## src/rtl/hack_pkg.sv

```systemverilog
// Shared constants for the Hack CPU core: word width and instruction bit positions.
// Optional debug ports are enabled by defining HACK_CPU_DEBUG_EN.
package hack_pkg;
    localparam int WORD_W    = 16;

    localparam int INST_TYPE = 15;
    localparam int A_SEL     = 12;
    localparam int COMP_MSB  = 11;
    localparam int COMP_LSB  = 6;
    localparam int DEST_A    = 5;
    localparam int DEST_D    = 4;
    localparam int DEST_M    = 3;
    localparam int J_LT      = 2;
    localparam int J_EQ      = 1;
    localparam int J_GT      = 0;
endpackage

```

## src/rtl/hack_alu.sv

```systemverilog
// Hack ALU: purely combinational; conditions both operands, then adds or ANDs,
// then optionally inverts. Flags describe the final result.
module hack_alu
    import hack_pkg::*;
(
    input  logic [WORD_W-1:0] x,
    input  logic [WORD_W-1:0] y,
    input  logic              zx,
    input  logic              nx,
    input  logic              zy,
    input  logic              ny,
    input  logic              f,
    input  logic              no,
    output logic [WORD_W-1:0] out,
    output logic              zr,
    output logic              ng
);
    logic [WORD_W-1:0] x1, x2, y1, y2, o;

    // Operand conditioning, function select and output inversion.
    always_comb begin
        x1  = zx ? '0 : x;
        x2  = nx ? ~x1 : x1;
        y1  = zy ? '0 : y;
        y2  = ny ? ~y1 : y1;
        o   = f ? (x2 + y2) : (x2 & y2);
        out = no ? ~o : o;
        zr  = (out == '0);
        ng  = out[WORD_W-1];
    end
endmodule

```

## src/rtl/hack_cpu.sv

```systemverilog
// Hack 16-bit CPU core: A/D registers, program counter and the Hack ALU.
// One instruction per rising clock edge; asynchronous active-low reset.
// Define HACK_CPU_DEBUG_EN to expose dbg_a, dbg_d and dbg_jump.
module hack_cpu
    import hack_pkg::*;
#(
    parameter int ADDR_W = 15
) (
    input  logic              clock,
    input  logic              reset_n,
    input  logic [WORD_W-1:0] instruction,
    input  logic [WORD_W-1:0] inM,
    output logic [WORD_W-1:0] outM,
    output logic              writeM,
    output logic [ADDR_W-1:0] addressM,
`ifdef HACK_CPU_DEBUG_EN
    output logic [WORD_W-1:0] dbg_a,
    output logic [WORD_W-1:0] dbg_d,
    output logic              dbg_jump,
`endif
    output logic [ADDR_W-1:0] pc
);
    logic [WORD_W-1:0] a_q, a_d;
    logic [WORD_W-1:0] d_q, d_d;
    logic [ADDR_W-1:0] pc_q, pc_d;

    logic              is_c;
    logic [WORD_W-1:0] alu_y;
    logic [WORD_W-1:0] alu_out;
    logic              alu_zr, alu_ng;
    logic              take;

    // Bits 14:13 of a C-instruction carry no meaning.
    logic unused_inst_bits;
    assign unused_inst_bits = ^instruction[14:13];

    hack_alu u_alu (
        .x   (d_q),
        .y   (alu_y),
        .zx  (instruction[COMP_MSB]),
        .nx  (instruction[COMP_MSB-1]),
        .zy  (instruction[COMP_MSB-2]),
        .ny  (instruction[COMP_MSB-3]),
        .f   (instruction[COMP_MSB-4]),
        .no  (instruction[COMP_LSB]),
        .out (alu_out),
        .zr  (alu_zr),
        .ng  (alu_ng)
    );

    // Decode, jump decision and next-state selection; all from pre-edge A/D.
    always_comb begin
        is_c  = instruction[INST_TYPE];
        alu_y = instruction[A_SEL] ? inM : a_q;
        take  = is_c & ((instruction[J_LT] & alu_ng) |
                        (instruction[J_EQ] & alu_zr) |
                        (instruction[J_GT] & ~alu_ng & ~alu_zr));

        a_d = a_q;
        d_d = d_q;
        if (!is_c) begin
            a_d = instruction;
        end else begin
            if (instruction[DEST_A]) a_d = alu_out;
            if (instruction[DEST_D]) d_d = alu_out;
        end

        // Jump target is the old A, so "A=...;JMP" lands where A pointed before.
        pc_d = take ? a_q[ADDR_W-1:0] : pc_q + ADDR_W'(1);
    end

    // Architectural state update; reset clears everything immediately.
    always_ff @(posedge clock or negedge reset_n) begin
        if (!reset_n) begin
            a_q  <= '0;
            d_q  <= '0;
            pc_q <= '0;
        end else begin
            a_q  <= a_d;
            d_q  <= d_d;
            pc_q <= pc_d;
        end
    end

    assign outM     = alu_out;
    assign writeM   = is_c & instruction[DEST_M] & reset_n;
    assign addressM = a_q[ADDR_W-1:0];
    assign pc       = pc_q;

`ifdef HACK_CPU_DEBUG_EN
    assign dbg_a    = a_q;
    assign dbg_d    = d_q;
    assign dbg_jump = take;
`endif
endmodule

```

## config.mk

```make
export PLATFORM = ihp-sg13g2
export DESIGN_NAME = hack_cpu
export DESIGN_NICKNAME = d
export VERILOG_FILES = /design/src/rtl/hack_pkg.sv /design/src/rtl/hack_alu.sv /design/src/rtl/hack_cpu.sv
export SDC_FILE = /design/constraint.sdc
export NUM_CORES = 1
export LEC_CHECK = 0
export ABC_AREA = 1
export BUFFER_PORTS_ARGS = -buffer_cell sg13g2_buf_2
export CELL_PAD_IN_SITES_DETAIL_PLACEMENT = 1
export CELL_PAD_IN_SITES_GLOBAL_PLACEMENT = 1
export CORE_ASPECT_RATIO = 1.25
export CORE_MARGIN = 35
export CORE_UTILIZATION = 30
export CTS_CLUSTER_DIAMETER = 50
export DETAILED_ROUTE_END_ITERATION = 6
export GPL_TIMING_DRIVEN = 0
export PLACE_DENSITY = 0.57
export SLEW_MARGIN = 20
export SYNTH_ARGS = -nofsm -noshare
export SYNTH_HDL_FRONTEND = slang
export SYNTH_SLANG_ARGS = --single-unit
```

## constraint.sdc

```tcl
create_clock -name clock -period 3.6 [get_ports clock]
set_input_delay 0.36 -clock clock [delete_from_list [all_inputs] [get_ports clock]]
set_output_delay 0.36 -clock clock [all_outputs]
set_load 0.05 [all_outputs]
```

==> impl_metrics.env, run 1 <==
export IMPL_drc=0
export IMPL_fanout_violations=0
export IMPL_fillers=1760
export IMPL_worstHoldStart="d_q[1]$_DFFE_PN0P_"
export IMPL_core_area_sq_mm=0.0226
export IMPL_final_instance_count_excl_fill=669
export IMPL_whs_path_depth=2
export IMPL_cts_tree="built"
export IMPL_power_density_mw_per_mm2=306
export IMPL_grt_overflow_total=0
export IMPL_r2r_start="a_q[2]$_DFFE_PN0P_"
export IMPL_cp_required_ps=3660
export IMPL_antenna_found_initial=0
export IMPL_crit_top_cell="nand2_1"
export IMPL_areaGrowthSynthToFinish_pct=16.6
export IMPL_hold_class="register to register"
export IMPL_critPathMaxFanout=8
export IMPL_drt_wirelength_per_cell_um=30.5
export IMPL_num_nets_final=704
export IMPL_synthCells=550
export IMPL_cts_buffers=9
export IMPL_slowest_stage="nand2_1"
export IMPL_p_total_mw=2.48
export IMPL_avgSynthCellArea_sq_um=12.6
export IMPL_reg2reg_to="pc[11]$_DFF_PN0_"
export IMPL_drtIter0Drc=153
export IMPL_fmax_ghz=0.307
export IMPL_ios=81
export IMPL_insertion_delay_ps=180
export IMPL_synth_seq_area_share=0.332
export IMPL_rsz0062_at_grt="no"
export IMPL_fin_crit_ps=3260
export IMPL_post_dp_hpwl_um=17400
export IMPL_ys_top_cells_by_area="dfrbpq_1 33%, xnor2_1 12%, nand2_1 11%"
export IMPL_maxCapViolCount=0
export IMPL_ys_flop_type="dfrbpq_1"
export IMPL_ys_types=27
export IMPL_rows=44
export IMPL_fin_util=0.359
export IMPL_rrSetupSlack_ps=650
export IMPL_max_vdd_ir_drop_mv=2.82
export IMPL_initial_core_util=0.307
export IMPL_placedCellCount=653
export IMPL_htree_levels=3
export IMPL_timing_hold_ws_ps=293
export IMPL_syn_num_nets=584
export IMPL_nWellTaps=0
export IMPL_worst_pin_slew_ps=323
export IMPL_fin_skew_ps=5.59
export IMPL_gp_congestion=0.511
export IMPL_die_area_sq_mm=0.0495
export IMPL_grt_pass1_vias=4055
export IMPL_worst_r2r_path_depth=32
export IMPL_arrival_ps=3320
export IMPL_yosysTopAreaCellShare=0.332
export IMPL_clk_path_buf_depth=2
export IMPL_wirelength_um=20400
export IMPL_yosysTopAreaCell="dfrbpq_1"
export IMPL_grt_util_all_layers=0.0545
export IMPL_slew_headroom=0.871
export IMPL_synthTopCellsByCount="101 x nand2_1, 58 x xnor2_1, 56 x inv_1, 47 x dfrbpq_1, 42 x o21ai_1"
export IMPL_num_vias=3740
export IMPL_worstSetupPathType="primary input to register"
export IMPL_hold_viol_final=0
export IMPL_diodes=0
export IMPL_setup_violations=0
export IMPL_critPathCaptureType="register"
export IMPL_syn_area_sq_mm=0.00695
export IMPL_path_clk_slew_ps=30
export IMPL_cp_slowest_stage_delay_ps=210
export IMPL_critPathLaunchType="primary input"
export IMPL_vias_per_cell=5.59
export IMPL_p_leak_nw=876
export IMPL_hold_end="d_q[1]$_DFFE_PN0P_"
export IMPL_fin_tns_setup_ps=0
export IMPL_min_period_over_period=0.905
export IMPL_drive_gt1_frac=0.215
export IMPL_grt_pass1_wl_um=29700
export IMPL_synth_most_common_cell="nand2_1"
export IMPL_cts_root_buf="buf_8"
export IMPL_outcome="completed"
export IMPL_clkSinkCount=47
export IMPL_die_h_um=240
export IMPL_slew_violations=0
export IMPL_firstDrtPassIters=4
export IMPL_grt_start_max_net_pins=9
export IMPL_ant_nets=0
export IMPL_dieWidth_um=206
export IMPL_yosys_warnings=1
export IMPL_yosys_register_bits=47
export IMPL_io_buffer_count=74
## state kept, by name (all words and copies together) (netlist names)
signal  flops
pc         15
a_q        16
d_q        16
## stage by stage
stage          worst slack (ps)  area [sq um]
3_5_place_dp               -392          7830
5_1_grt                    18.0          8100
3_3_place_gp                415          7620
6_report                    343          8100
2_1_floorplan               833          6950
4_1_cts                     104          8060
## cells in the final DEF, fill, tap and decap left out
cell | synthesis | layout
nor2b_1 | 12 | 12
xnor2_1 | 58 | 58
dfrbpq_1 | 47 | 47
buf_2 | 5 | 82
a21oi_1 | 32 | 32
xor2_1 | 12 | 12
buf_4 | 2 | 3
nand3b_1 | 1 | 1
inv_1 | 56 | 57
and3_1 | 2 | 2
nor2_2 | 3 | 3
nand2_2 | 36 | 36
nor2b_2 | 2 | 2
nor3_1 | 4 | 4
nor2_1 | 37 | 37
nand2b_2 | 1 | 1
nand3_1 | 37 | 37
nand2b_1 | 8 | 8
nand2_1 | 101 | 101
buf_16 | 1 | 1
buf_8 | 3 | 12
nand4_1 | 1 | 1
inv_2 | 3 | 3
a22oi_1 | 13 | 13
o21ai_1 | 42 | 42
buf_1 | 30 | 61
inv_4 | 1 | 1
## worst max-delay path, delay by kind of cell
family	cells	cell delay [ps]
buf+inv	11	1380
xor+xnor	1	140
compound gates	1	120
simple gates	17	1300
## cells by family after synthesis
family / after synthesis / synth area share
compound gates: 87 / 0.117
buf+inv: 101 / 0.107
xor+xnor: 70 / 0.146
flops: 47 / 0.332
simple gates: 245 / 0.298
## metal layers
layer   up-vias  GRT usage  wire (um)
Metal5        -          0          0
Metal4        0    0.00114        265
Metal3       29     0.0793       8340
Metal2     1716      0.144      11800
Metal1     1995          -          -
## worst max-delay path by stage
stage	from	end	slack, ps
3_3_place_gp	instruction[11]	pc[11]$_DFF_PN0_	420
4_1_cts	instruction[8]	pc[11]$_DFF_PN0_	100
2_1_floorplan	instruction[9]	pc[11]$_DFF_PN0_	830
5_1_grt	instruction[12]	pc[11]$_DFF_PN0_	20
3_5_place_dp	instruction[8]	pc[11]$_DFF_PN0_	-390
6_report	instruction[12]	pc[11]$_DFF_PN0_	340
## report_power, final
group	internal, mW	switching, mW
clock network	0.185	0.139
registers	0.924	0.0808
logic	0.388	0.763
## final cells by class
type	instances	area [sq um]	area share
Clock buffer	9	212	0.0262
Buffer	41	408	0.0504
Multi-Input combinational cell	402	3900	0.481
Timing Repair Buffer	109	938	0.116
Inverter	60	337	0.0417
Clock inverter	1	5.44	0.000672
Sequential cell	47	2300	0.284
## repair_timing
action	4_1_cts	5_1_grt
pin swaps	1	4
gates resized for setup	2	3
endpoints found under the hold margin	0	0
hold buffers	0	0
setup endpoints to repair	8	8
setup buffers	2	4
No activity file was read; power rests on OpenSTA's default activity.
==> run 2, diff against run 1 <==
REMOVE_ABC_BUFFERS = 1   (was default)
==> run 2 against run 1 <==
  * Routed wire length about the same
  * Final cell count down 2.8%
  * Clock-buffer cell count unchanged
  * Register-to-register slack better by 80 ps
  * Highest routed layer unchanged
  * Clock power up 1%
  * Clock skew up 1.6 ps
==> impl_metrics.env, run 2 (synthesis results as in run 1) <==
export IMPL_worstSetupPathType="primary input to register"
export IMPL_routed_wl_metal4_um=251
export IMPL_final_cell_mix="101 x nand2_1, 84 x buf_2, 58 x xnor2_1"
export IMPL_grt_overflow_total=0
export IMPL_initial_core_util=0.307
export IMPL_die_area_sq_mm=0.0495
export IMPL_firstDrtPassIters=5
export IMPL_multiInputGateArea_sq_mm=0.00390
export IMPL_rows=44
export IMPL_worstHoldStart="d_q[0]$_DFFE_PN0P_"
export IMPL_critPathLaunchType="primary input"
export IMPL_min_period_over_period=0.898
export IMPL_fin_tns_setup_ps=0
export IMPL_cts_buffers=9
export IMPL_drc=0
export IMPL_cts_tree="built"
export IMPL_fillers=1744
export IMPL_grt_pass1_wl_um=29500
export IMPL_cts_root_buf="buf_8"
export IMPL_placedCellCount=636
export IMPL_wl_metal2_um=11700
export IMPL_grt_util_all_layers=0.0546
export IMPL_diodes=0
export IMPL_cp_required_ps=3660
export IMPL_ios=81
export IMPL_hold_viol_final=0
export IMPL_cp_slowest_stage_delay_ps=210
export IMPL_post_dp_hpwl_um=17100
export IMPL_power_density_mw_per_mm2=312
export IMPL_ant_nets=0
export IMPL_seqCellArea_sq_mm=0.00230
export IMPL_rsz0062_at_grt="no"
export IMPL_slew_headroom=0.882
export IMPL_arrival_ps=3290
export IMPL_clk_path_buf_depth=2
export IMPL_grt_start_max_net_pins=9
export IMPL_clkSinkCount=47
export IMPL_dieWidth_um=206
export IMPL_drive_gt1_frac=0.214
export IMPL_drt_wirelength_per_cell_um=31.4
export IMPL_hold_end="d_q[0]$_DFFE_PN0P_"
export IMPL_insertion_delay_ps=180
export IMPL_route_metal3_wl_um=8450
export IMPL_gp_congestion=0.502
export IMPL_slowest_stage="xnor2_1"
export IMPL_fin_skew_ps=7.15
export IMPL_worst_r2r_path_depth=28
export IMPL_fmax_ghz=0.309
export IMPL_reg2reg_to="pc[14]$_DFF_PN0_"
export IMPL_maxCapViolCount=0
export IMPL_final_instance_count_excl_fill=650
export IMPL_setup_violations=0
export IMPL_final_common_cell="nand2_1"
export IMPL_rrSetupSlack_ps=730
export IMPL_num_nets_final=685
export IMPL_path_clk_slew_ps=30
export IMPL_max_vdd_ir_drop_mv=7.54
export IMPL_fin_crit_ps=3230
export IMPL_slew_violations=0
export IMPL_crit_top_cell="nand2_2"
export IMPL_die_h_um=240
export IMPL_r2r_start="a_q[2]$_DFFE_PN0P_"
export IMPL_antenna_found_initial=0
export IMPL_whs_path_depth=2
export IMPL_wirelength_um=20400
export IMPL_num_vias=3656
export IMPL_vias_per_cell=5.62
export IMPL_worst_pin_slew_ps=297
export IMPL_critPathCaptureType="register"
export IMPL_nWellTaps=0
export IMPL_drtIter0Drc=116
export IMPL_path_delay_family="simple AND/OR/NAND/NOR gates"
export IMPL_grt_pass1_vias=3849
export IMPL_htree_levels=3
export IMPL_io_buffer_count=80
export IMPL_fanout_violations=0
export IMPL_outcome="completed"
export IMPL_core_area_sq_mm=0.0226
export IMPL_hold_class="register to register"
export IMPL_critPathMaxFanout=8
export IMPL_p_leak_nw=891
export IMPL_critPathBufInv=6
export IMPL_areaGrowthSynthToFinish_pct=13.1
==> run 2: power breakdown <==
group	switching [mW]	internal (mW)
Combinational	0.750	0.365
Sequential	0.0830	0.924
Clock	0.143	0.185
Total	0.976	1.47
==> run 2: how the worst max path moves through the flow <==
| stage | start | to | cells after the start |
|---|---|---|---|
| after floorplan | instruction[11] | pc[0]$_DFF_PN0_ | 28 |
| after global placement | instruction[12] | pc[14]$_DFF_PN0_ | 29 |
| after detailed placement | instruction[11] | pc[0]$_DFF_PN0_ | 34 |
| after CTS | instruction[11] | pc[0]$_DFF_PN0_ | 34 |
| after global routing | instruction[11] | pc[0]$_DFF_PN0_ | 32 |
| final | instruction[11] | pc[14]$_DFF_PN0_ | 32 |
==> run 2: through the flow <==
| stage | power (mW) | setup WS [ps] | instance area (sq um) | hold WS [ps] | util |
|---|---|---|---|---|---|
| 2_1_floorplan | 1.78 | 515 | 6540 | 268 | - |
| 3_3_place_gp | 2.10 | -364 | 7260 | 281 | 0.321 |
| 3_5_place_dp | 2.14 | -219 | 7600 | 290 | 0.337 |
| 4_1_cts | 2.48 | 44.0 | 7820 | 302 | 0.346 |
| 5_1_grt | 2.60 | 5.06 | 7860 | 316 | 0.348 |
| 6_report | 2.45 | 369 | 7860 | 301 | 0.348 |
==> run 2: what timing repair did <==
item                                    in CTS  in global routing
setup buffers                                0                  4
endpoints found under the setup margin       8                 15
pin swaps                                    0                  1
hold buffers                                 0                  0
resized for setup                            1                  3
==> run 2: final cells by class <==
class / count / area share
multi-input cells: 402 / 0.496
flip-flops and latches: 47 / 0.293
repair buffers: 131 / 0.140
inverters: 60 / 0.0429
clock buffers: 9 / 0.0270
clock inverters: 1 / 0.000693
==> run 2: tightest hold or removal path: stages (launching register included) <==
cell	delay [ps]
dfrbpq_1	180
nand2_1	50
o21ai_1	40
==> run 2: per-layer routing <==
| layer | vias to the layer above | track usage | share of wire |
|---|---|---|---|
| Metal1 | 1956 | - | - |
| Metal4 | 0 | 0 | 0.012 |
| Metal3 | 32 | 0.0819 | 0.41 |
| Metal2 | 1668 | 0.142 | 0.57 |
| Metal5 | - | 0 | 0 |
==> run 3, diff against run 2 <==
CORE_MARGIN = 20   (was 35)
==> run 3 against run 2 <==
  * Sequential share of layout area rose by 0.10 points
  * Sequential cell count stayed put
  * Global-route usage grew 1.5 points
  * Sequential power is essentially flat
  * Worst hold slack got worse by 1.5 ps
  * Clock-buffer cell count stayed put
  * Register-to-register slack is essentially flat
  * Cell area is 0.35% lower
  * Non-clock buffer count shrank 4
  * Routed wire length fell by 5.5%
  * Critical path depth unchanged
  * Total power is 0.62% lower
==> impl_metrics.env, run 3 (synthesis results as in run 1) <==
export IMPL_fanout_violations=0
export IMPL_slowest_stage="xnor2_1"
export IMPL_timing_hold_ws_ps=299
export IMPL_slew_violations=0
export IMPL_drive_gt1_frac=0.217
export IMPL_r2r_start="a_q[2]$_DFFE_PN0P_"
export IMPL_final_cell_mix="101 x nand2_1, 85 x buf_2, 58 x xnor2_1"
export IMPL_die_area_sq_mm=0.0370
export IMPL_final_common_cell="nand2_1"
export IMPL_drtIter0Drc=116
export IMPL_drt_wirelength_per_cell_um=29.8
export IMPL_cp_slowest_stage_delay_ps=200
export IMPL_route_metal3_wl_um=7910
export IMPL_p_total_mw=2.44
export IMPL_firstDrtPassIters=4
export IMPL_wl_metal2_um=11200
export IMPL_nWellTaps=0
export IMPL_worstSetupPathType="primary input to register"
export IMPL_antenna_found_initial=0
export IMPL_rrSetupSlack_ps=730
export IMPL_clk_path_buf_depth=2
export IMPL_htree_levels=3
export IMPL_crit_top_cell="nand2_2"
export IMPL_cts_tree="built"
export IMPL_areaGrowthSynthToFinish_pct=12.7
export IMPL_grt_start_max_net_pins=9
export IMPL_outcome="completed"
export IMPL_grt_overflow_total=0
export IMPL_hold_class="register to register"
export IMPL_ant_nets=0
export IMPL_power_density_mw_per_mm2=311
export IMPL_worst_pin_slew_ps=317
export IMPL_cts_buffers=9
export IMPL_worst_slack_ps=365
export IMPL_fin_skew_ps=6.08
export IMPL_worstHoldStart="d_q[1]$_DFFE_PN0P_"
export IMPL_diodes=0
export IMPL_drc=0
export IMPL_slew_headroom=0.873
export IMPL_initial_core_util=0.307
export IMPL_cp_required_ps=3660
export IMPL_max_vdd_ir_drop_mv=1.84
export IMPL_critPathCaptureType="register"
export IMPL_fin_crit_ps=3240
export IMPL_gp_congestion=0.497
export IMPL_dpl_worst_slack_ps=-138
export IMPL_fmax_ghz=0.309
export IMPL_post_dp_hpwl_um=15700
export IMPL_grt_pass1_wl_um=28200
export IMPL_dieWidth_um=176
export IMPL_hold_end="d_q[1]$_DFFE_PN0P_"
export IMPL_setup_violations=0
export IMPL_ios=81
export IMPL_fin_util=0.347
export IMPL_min_period_over_period=0.899
export IMPL_path_clk_slew_ps=30
export IMPL_postCtsHoldBufs=0
export IMPL_clkSinkCount=47
export IMPL_critPathLaunchType="primary input"
export IMPL_num_nets_final=681
export IMPL_io_buffer_count=80
export IMPL_grt_util_all_layers=0.0696
export IMPL_wirelength_um=19300
export IMPL_core_area_sq_mm=0.0226
export IMPL_die_h_um=210
export IMPL_critPathBufInv=5
export IMPL_reg2reg_to="pc[2]$_DFF_PN0_"
export IMPL_fin_tns_setup_ps=0
export IMPL_critPathMaxFanout=8
export IMPL_num_vias=3638
export IMPL_insertion_delay_ps=180
export IMPL_rows=44
export IMPL_p_leak_nw=895
export IMPL_worst_r2r_path_depth=29
export IMPL_grt_pass1_vias=3840
export IMPL_cts_root_buf="buf_8"
export IMPL_path_delay_family="simple AND/OR/NAND/NOR gates"
export IMPL_routed_wl_metal4_um=206
export IMPL_vias_per_cell=5.63
export IMPL_arrival_ps=3300
export IMPL_maxCapViolCount=0
export IMPL_whs_path_depth=2
export IMPL_hold_viol_final=0
run 3: changes by cell type in the layout (fill, tap and decap cells not counted), sizes merged:
cell / previous run / this run
buf: 140 / 136
run 3: report_power, final:
group	internal (mW)	total [mW]	switching, mW
registers	0.924	1.01	0.0838
clock network	0.185	0.334	0.148
logic	0.361	1.09	0.733
total	1.47	2.44	0.964
run 3: stage by stage:
step	cells	area, sq um
2_1_floorplan	509	6540
3_3_place_gp	589	7260
3_5_place_dp	634	7590
4_1_cts	644	7810
5_1_grt	646	7830
6_report	646	7830
run 3: per-layer routing:
| layer | up-vias | global-route usage | share of wire |
|---|---|---|---|
| Metal5 | - | 0 | 0 |
| Metal3 | 32 | 0.100 | 0.41 |
| Metal1 | 1948 | - | - |
| Metal2 | 1658 | 0.188 | 0.58 |
| Metal4 | 0 | 0 | 0.011 |
run 3: worst max path at each step:
| stage | from | end | slack, ps | cells after the start |
|---|---|---|---|---|
| finish | instruction[12] | pc[2]$_DFF_PN0_ | 360 | 32 |
| global route | instruction[12] | pc[2]$_DFF_PN0_ | -0.4 | 32 |
| CTS | instruction[12] | pc[2]$_DFF_PN0_ | 50 | 33 |
| detailed placement | instruction[12] | pc[2]$_DFF_PN0_ | -140 | 33 |
| global placement | instruction[12] | pc[0]$_DFF_PN0_ | -330 | 32 |
| floorplan | instruction[11] | pc[0]$_DFF_PN0_ | 520 | 28 |
run 3: worst register-to-register path: cells and delay by family, from the launching register on:
kind	cells	stage delay (ps)
xor gates and xnor gates	3	480
buffers and inverters	2	310
and+or+nand+nor	24	1730
DFF	1	230
run 3: timing repair:
action                                  in CTS  in global routing
setup buffers                                0                  2
resized for setup                            0                  5
endpoints found under the setup margin       0                 15
run 3: cell type report:
type                            count  area (sq um)
Fill cell                        1750         14800
Clock inverter                      1          5.44
Clock buffer                        9           212
Sequential cell                    47          2300
Timing Repair Buffer              127          1080
Multi-Input combinational cell    402          3900
Inverter                           60           337
